===== src/rtl/ec_l4_pool_packer.sv =====
// ec_l4_pool_packer: packs per-channel PE_EC_L4 pool results into one word per pooled pixel
//   clk, rst (async, active-high), clr (sync frame abort)
//   in_valid/in_ready/in_data_4 : one channel per accept, one-hot pool index or zero
//   out_valid/out_ready/out_act/out_mask/out_eol/out_eof : packed pixel word from a 2-entry FIFO
//   err : sticky flag, set when an accepted nibble has more than one bit set
module ec_l4_pool_packer #(
   parameter int N_CH  = 64,
   parameter int OUT_W = 14,
   parameter int OUT_H = 14
) (
   input  logic                clk,
   input  logic                rst,
   input  logic                clr,
   input  logic                in_valid,
   output logic                in_ready,
   input  logic [3:0]          in_data_4,
   output logic                out_valid,
   input  logic                out_ready,
   output logic [N_CH-1:0]     out_act,
   output logic [4*N_CH-1:0]   out_mask,
   output logic                out_eol,
   output logic                out_eof,
   output logic                err
);
   localparam int CHW = $clog2(N_CH);
   localparam int CW  = OUT_W > 1 ? $clog2(OUT_W) : 1;
   localparam int RW  = OUT_H > 1 ? $clog2(OUT_H) : 1;
   localparam int WW  = 5 * N_CH + 2;
   logic [CHW-1:0]    ch;
   logic [CW-1:0]     col;
   logic [RW-1:0]     row;
   logic [N_CH-1:0]   act_acc, act_nxt;
   logic [4*N_CH-1:0] mask_acc, mask_nxt;
   logic [WW-1:0]     fifo [2];
   logic [1:0]        cnt;
   logic              accept, push, pop, eol, eof, wr;
   assign accept    = in_valid && in_ready;
   assign push      = accept && (ch == CHW'(N_CH - 1));
   assign out_valid = cnt != 2'd0;
   assign pop       = out_valid && out_ready;
   assign in_ready  = !rst && !clr && (cnt < 2'd2);
   assign eol       = col == CW'(OUT_W - 1);
   assign eof       = eol && (row == RW'(OUT_H - 1));
   // push lands behind whatever survives this cycle's pop
   assign wr        = cnt[0] && !pop;
   assign out_act   = out_valid ? fifo[0][WW-1 -: N_CH] : '0;
   assign out_mask  = out_valid ? fifo[0][4*N_CH+1 -: 4*N_CH] : '0;
   assign out_eol   = out_valid && fifo[0][1];
   assign out_eof   = out_valid && fifo[0][0];
   always_comb begin
      act_nxt               = act_acc;
      mask_nxt              = mask_acc;
      act_nxt[ch]           = |in_data_4;
      mask_nxt[4*ch +: 4]   = in_data_4;
   end
   always_ff @(posedge clk or posedge rst) begin
      if (rst) begin
         ch       <= '0;
         col      <= '0;
         row      <= '0;
         cnt      <= '0;
         err      <= 1'b0;
         act_acc  <= '0;
         mask_acc <= '0;
         fifo[0]  <= '0;
         fifo[1]  <= '0;
      end else if (clr) begin
         ch       <= '0;
         col      <= '0;
         row      <= '0;
         cnt      <= '0;
         err      <= 1'b0;
         act_acc  <= '0;
         mask_acc <= '0;
         fifo[0]  <= '0;
         fifo[1]  <= '0;
      end else begin
         if (accept) begin
            act_acc  <= act_nxt;
            mask_acc <= mask_nxt;
            ch       <= ch + 1'b1;
            if ((in_data_4 & (in_data_4 - 4'd1)) != 4'd0)
               err <= 1'b1;
         end
         if (push) begin
            if (eof) begin
               col <= '0;
               row <= '0;
            end else if (eol) begin
               col <= '0;
               row <= row + 1'b1;
            end else
               col <= col + 1'b1;
         end
         if (pop)
            fifo[0] <= fifo[1];
         // a push with cnt==1 and a pop overrides the shift above
         if (push)
            fifo[wr] <= {act_nxt, mask_nxt, eol, eof};
         cnt <= cnt + {1'b0, push} - {1'b0, pop};
      end
   end
endmodule


===== config.mk =====
export PLATFORM = ihp-sg13g2
export DESIGN_NAME = ec_l4_pool_packer
export DESIGN_NICKNAME = d
export VERILOG_FILES = /design/src/rtl/ec_l4_pool_packer.sv
export SDC_FILE = /design/constraint.sdc
export NUM_CORES = 2
export LEC_CHECK = 0
export ABC_CLOCK_PERIOD_IN_PS = 20600
export BUFFER_PORTS_ARGS = -buffer_cell sg13g2_buf_2
export CAP_MARGIN = 10
export CORE_ASPECT_RATIO = 1.2
export CORE_MARGIN = 24
export CORE_UTILIZATION = 55
export DETAILED_ROUTE_END_ITERATION = 8
export MAX_ROUTING_LAYER = Metal4
export PLACE_DENSITY = 0.75
export SLEW_MARGIN = 10
export SYNTH_ARGS = -nofsm -noshare
export SYNTH_HDL_FRONTEND = slang
export SYNTH_SLANG_ARGS = --single-unit

===== constraint.sdc =====
create_clock -name clk -period 20.6 [get_ports clk]
set_input_delay 1.03 -clock clk [delete_from_list [all_inputs] [get_ports clk]]
set_output_delay 1.03 -clock clk [all_outputs]
set_load 0.03 [all_outputs]

; Yosys cells after proc, flatten, opt, wreduce, memory -nomap -nowiden
; Index checks and enable logic that the tools add are counted.
[word_totals]
word_cells = 82
inputBits = 9
register_bits = 981
out_inout_bits = 325
[classes]
n_lt_le_gt_ge = 5
n_shift = 2
bitwise = 2
muxes = 31
reduce_logical = 23
n_eq_ne = 3
n_addsub = 7
[op_table]
columns = operator, count
row1 = 644-bit two-way mux, 2
row2 = 322-bit two-way mux, 3
row3 = 256-bit two-way mux, 3
row4 = 644-bit bitwise mux, 1
row5 = 322-bit demux with 1-bit select, 1
row6 = 256-bit bitwise mux, 1
row7 = 4-bit by 34-bit variable shift with 256-bit output (first input constant), 1
row8 = 4-bit by 34-bit indexed part select with 256-bit output, 1
row9 = 64-bit two-way mux, 3
row10 = 64-bit bitwise mux, 1
row11 = 8-bit negation with 34-bit output, 1
row12 = 4-bit two-way mux, 8
row13 = 6-bit two-way mux, 2
row14 = 1-bit logical AND, 11
row15 = 4-bit by 1-bit adder with 4-bit output (second input constant), 2
row16 = 4-bit == test (second input constant), 2
row17 = 2-bit nonzero test, 4
row18 = 6-bit by 7-bit < comparator with 1-bit output (second input constant), 1
row19 = 6-bit by 1-bit adder with 6-bit output (second input constant), 1
row20 = 1-bit demux with 6-bit select, 1
row21 = 6-bit == test (second input constant), 1
row22 = 6-bit by 1-bit >= comparator with 1-bit output (second input constant), 1
row23 = 4-bit bitwise AND, 1
row24 = 1-bit two-way mux, 4
row25 = other kinds (13), 16

; Longest topological paths before layout
[logic_depth]
word_depth = 12
mapped_depth = 12
depth_no_buf = 5

; Least setup slack after synthesis
; OpenSTA, ideal clock, no wires.
[synth_path]
path_type = input-to-output
startpoint = input clr
endpoint = output in_ready
slack_ns = 18.265
required_time_ns = 19.570
t_arrival_ns = 1.305
cell_stages = 3
n_path_buf = 2
cell_sequence = buf_8 > nor3_2 > buf_8
[synth_between]
elab_chain_len = 3
[synth_rtl]
columns = element, line_no
row1 = start: declaration, 13  ; input logic clr,
row2 = 1-bit logical NOT, 41  ; assign in_ready = !rst && !clr && (cnt < 2'd2);
row3 = 1-bit logical AND (2 in series), 41
row4 = end: declaration, 15  ; output logic in_ready,
; Every way passes these cells.

; Final worst setup path
[layout_path]
startpoint = register cnt[1]
endpoint = output out_mask[45]
[layout_between]
elab_chain_len = 2
[layout_rtl]
columns = element, line_no
row1 = start: declaration, 35  ; logic [1:0] cnt;
row2 = start signal: assignment, 100  ; cnt <= cnt + {1'b0, push} - {1'b0, pop};
row3 = 2-bit nonzero test, 39  ; assign out_valid = cnt != 2'd0;
row4 = 256-bit two-way mux, 47  ; assign out_mask = out_valid ? fifo[0][4*N_CH+1 -: 4*N_CH] : '0;
row5 = end: declaration, 20  ; output logic [4*N_CH-1:0] out_mask,
; Every way passes these cells.

==> flow_summary.yaml <==
worst_setup_path:
  path_max_fanout: 8
  cp_data_arrival_time_ps: 2440
  required_ps: 19570
  critPathLaunchType: "register"
  slowest_stage: "dfrbpq_1"
  crit_type: "register to primary output"
  cp_top_family: "buffers and inverters"
  crit_top_cell: "buf_1"
  endpoint_kind: "primary output"
  cp_slowest_stage_delay_ps: 260
  crit_chain: "or2_1 > buf_1 > buf_1 > buf_1 > buf_1 > buf_1 > buf_1 > buf_1 > and2_1 > buf_2"
  cp.buffers_inverters: 8
cts:
  clk_path_buf_depth: 4
  cts_root_buf: "buf_16"
  cts_setup_buffers: 0
  cts_tree: "built"
  cts_num_sinks: 981
  cts.reportedPaths.clkPinSlew_ps: 30
  clkLatencyLatePin_ps: 410
  ctsResizeCount: 0
  cts_buffers: 172
  hold_buffers: 0
  htreeDepth: 5
die:
  core_um2: 170600
  die_x_um: 427.4
  num_rows: 119
  die_h_um: 503.3
  initial_utilization_pct: 55.70
  dieArea_um2: 215100
  ios: 334
  tapCellCount: 0
grt:
  grt_antenna_before_repair: 0
  grt_pass1_vias: 44000
  grt_max_degree: 17
  grt-ovfl-total: 0
  grt.total_usage_pct: 16.77
  grt_pass1_wl_mm: 315.3
finish:
  multi_input_area_um2: 38780
  diodes: 0
  nets: 6401
  syn_to_final_growth_pct: 10.25
  final_common_cell: "dfrbpq_1"
  fill_cells: 8479
  drive_above_1_share_pct: 8.709
  regArea_um2: 48060
  most-common-layout-cells: "dfrbpq_1 (981), buf_1 (892), o21ai_1 (681)"
routing:
  wl_metal2_mm: 106.3
  drc: 0
  drtAntennaViolNets: 0
  wl_mm: 207.1
  wl_per_cell_um: 32.39
  via_count: 43150
  drt-initial-drc-count: 3160
  via_per_inst: 6.747
  wl_metal4_mm: 9.526
  firstDrtPassIters: 7
  dr_wl_metal3_mm: 91.31
placement:
  place_ws_ps: 16930
  numPortBuffers: 333
  gp_congestion: 0.6441
  dp.final_hpwl_mm: 159.3
timing:
  drv_slew: 0
  layout_setup_ws_ps: 17130
  rsz0062_at_grt: "no"
  fin_tns_setup_ps: 0
  max_freq_ghz: 0.2884
  drv_fanout: 1
  relSlewSlack_pct: 44.29
  finClkSkew_ps: 12.12
  final.period_utilization_pct: 16.83
  hold_violations: 0
  hold_ws_ps: 290.5
  worst_slew_pin_slew_ps: 1397
  min_period_ps: 3468
  finalSetupViolations: 0
hold_path:
  hold_class: "register to register"
run:
  drv_cap: 0
yosys:
  synth_seq_cells: 981
  avgSynthCellArea_um2: 16.96
  ys_warn_count: 1
  syn-cell-area_um2: 95000
  synthesis.nets: 5611
  synth_cells: 5602
  yosysUniqueCellTypes: 36
  ys_seq_area_share_pct: 50.59
status:
  status: "complete, but fails checks"
  violations: "fanout limit"
power:
  ir_worst_vdd_v: 0.001036
  power.density_nw_per_um2: 43.55
  power.leakage_uw: 4.789
-- worst reg2reg max path, stage delays in order (launching register included) --
cell	delay, ps
dfrbpq_1	240
nor3_2	250
and4_1	290
and2_1	150
buf_1	270
buf_1	250
buf_1	220
buf_1	200
buf_1	200
buf_1	170
buf_1	150
buf_1	180
nand2_1	100
o21ai_1	50
-- area by class of cell --
type | count | area share [%]
sequential | 981 | 45.88
multi-input combinational | 3947 | 37.02
timing repair buffer | 1225 | 9.065
clock buffer | 178 | 7.688
inverter | 65 | 0.3378
-- worst paths after layout --
kind                              startpoint            to  slack, ps  cells after the start
max in group asynchronous                rst     fifo[368]      17530                     11
worst max register to register        cnt[1]      fifo[46]      17750                     13
worst min-delay path            mask_acc[99]  mask_acc[99]        290                      2
worst min register to register  mask_acc[99]  mask_acc[99]        290                      2
min in group asynchronous                rst     fifo[461]        960                      2
worst max-delay path                  cnt[1]  out_mask[45]      17130                     10
-- power by group --
group          total (uW)  internal [uW]  switching [uW]
logic                 109           35.7            73.1
clock network        1860           1250             607
registers            2590           2590            1.62
-- state kept, by name, indices dropped and copies added, names as in the netlist --
| name | count |
|---|---|
| fifo | 644 |
| mask_acc | 256 |
| act_acc | 64 |
| ch | 6 |
| col | 4 |
| row | 4 |
| cnt | 2 |
| err | 1 |
-- Yosys cell counts (all sizes together) --
master / number / area [um^2]
a22oi: 7 / 75.94
dfrbpq: 981 / 48060
buf: 609 / 7813
and2: 587 / 5325
or2: 2 / 18.14
a21o: 43 / 546.1
mux2: 304 / 5527
xor2: 3 / 43.55
nor3: 330 / 3146
or4: 2 / 29.03
and4: 2 / 29.03
inv: 65 / 353.8
nand3b: 56 / 711.2
xnor2: 4 / 58.06
nor4: 67 / 740.3
a21oi: 64 / 586.1
nor2: 487 / 3578
or3: 3 / 38.10
o21ai: 681 / 6178
nand2: 534 / 3886
nand4: 24 / 261.3
nor2b: 7 / 63.50
nand2b: 483 / 4393
a221oi: 223 / 3237
nand3: 34 / 308.4
-- layer usage --
layer | share of wire (%) | global-route usage (%) | up-vias
Metal3 | 44 | 19.08 | 1207
Metal5 | 0 | - | -
Metal2 | 51 | 30.25 | 20630
Metal1 | - | - | 21320
Metal4 | 4.6 | 0.4023 | 0
-- cells by family (layout without fill, tap and decap cells) --
family | Yosys count | in the layout | synth area share [%]
AO/OA/AOI/OAI | 1018 | 1018 | 11.18
XOR/XNOR | 7 | 7 | 0.1070
buffers and inverters | 674 | 1468 | 8.596
flip-flops | 981 | 981 | 50.59
multiplexers | 304 | 304 | 5.817
AND/OR/NAND/NOR | 2618 | 2618 | 23.71
-- metrics by stage --
stage | std cells | instance area, um^2 | util, % | power, uW
detailed placement | 6218 | 96690 | 56.68 | 2715
global route | 6396 | 104700 | 61.40 | 4637
finish | 6396 | 104700 | 61.40 | 4561
floorplan | 5602 | 95000 | - | 2813
global placement | 6218 | 96690 | 56.68 | 2713
CTS | 6396 | 104700 | 61.40 | 4555
Note: power is estimated with default switching activity, not from simulation.
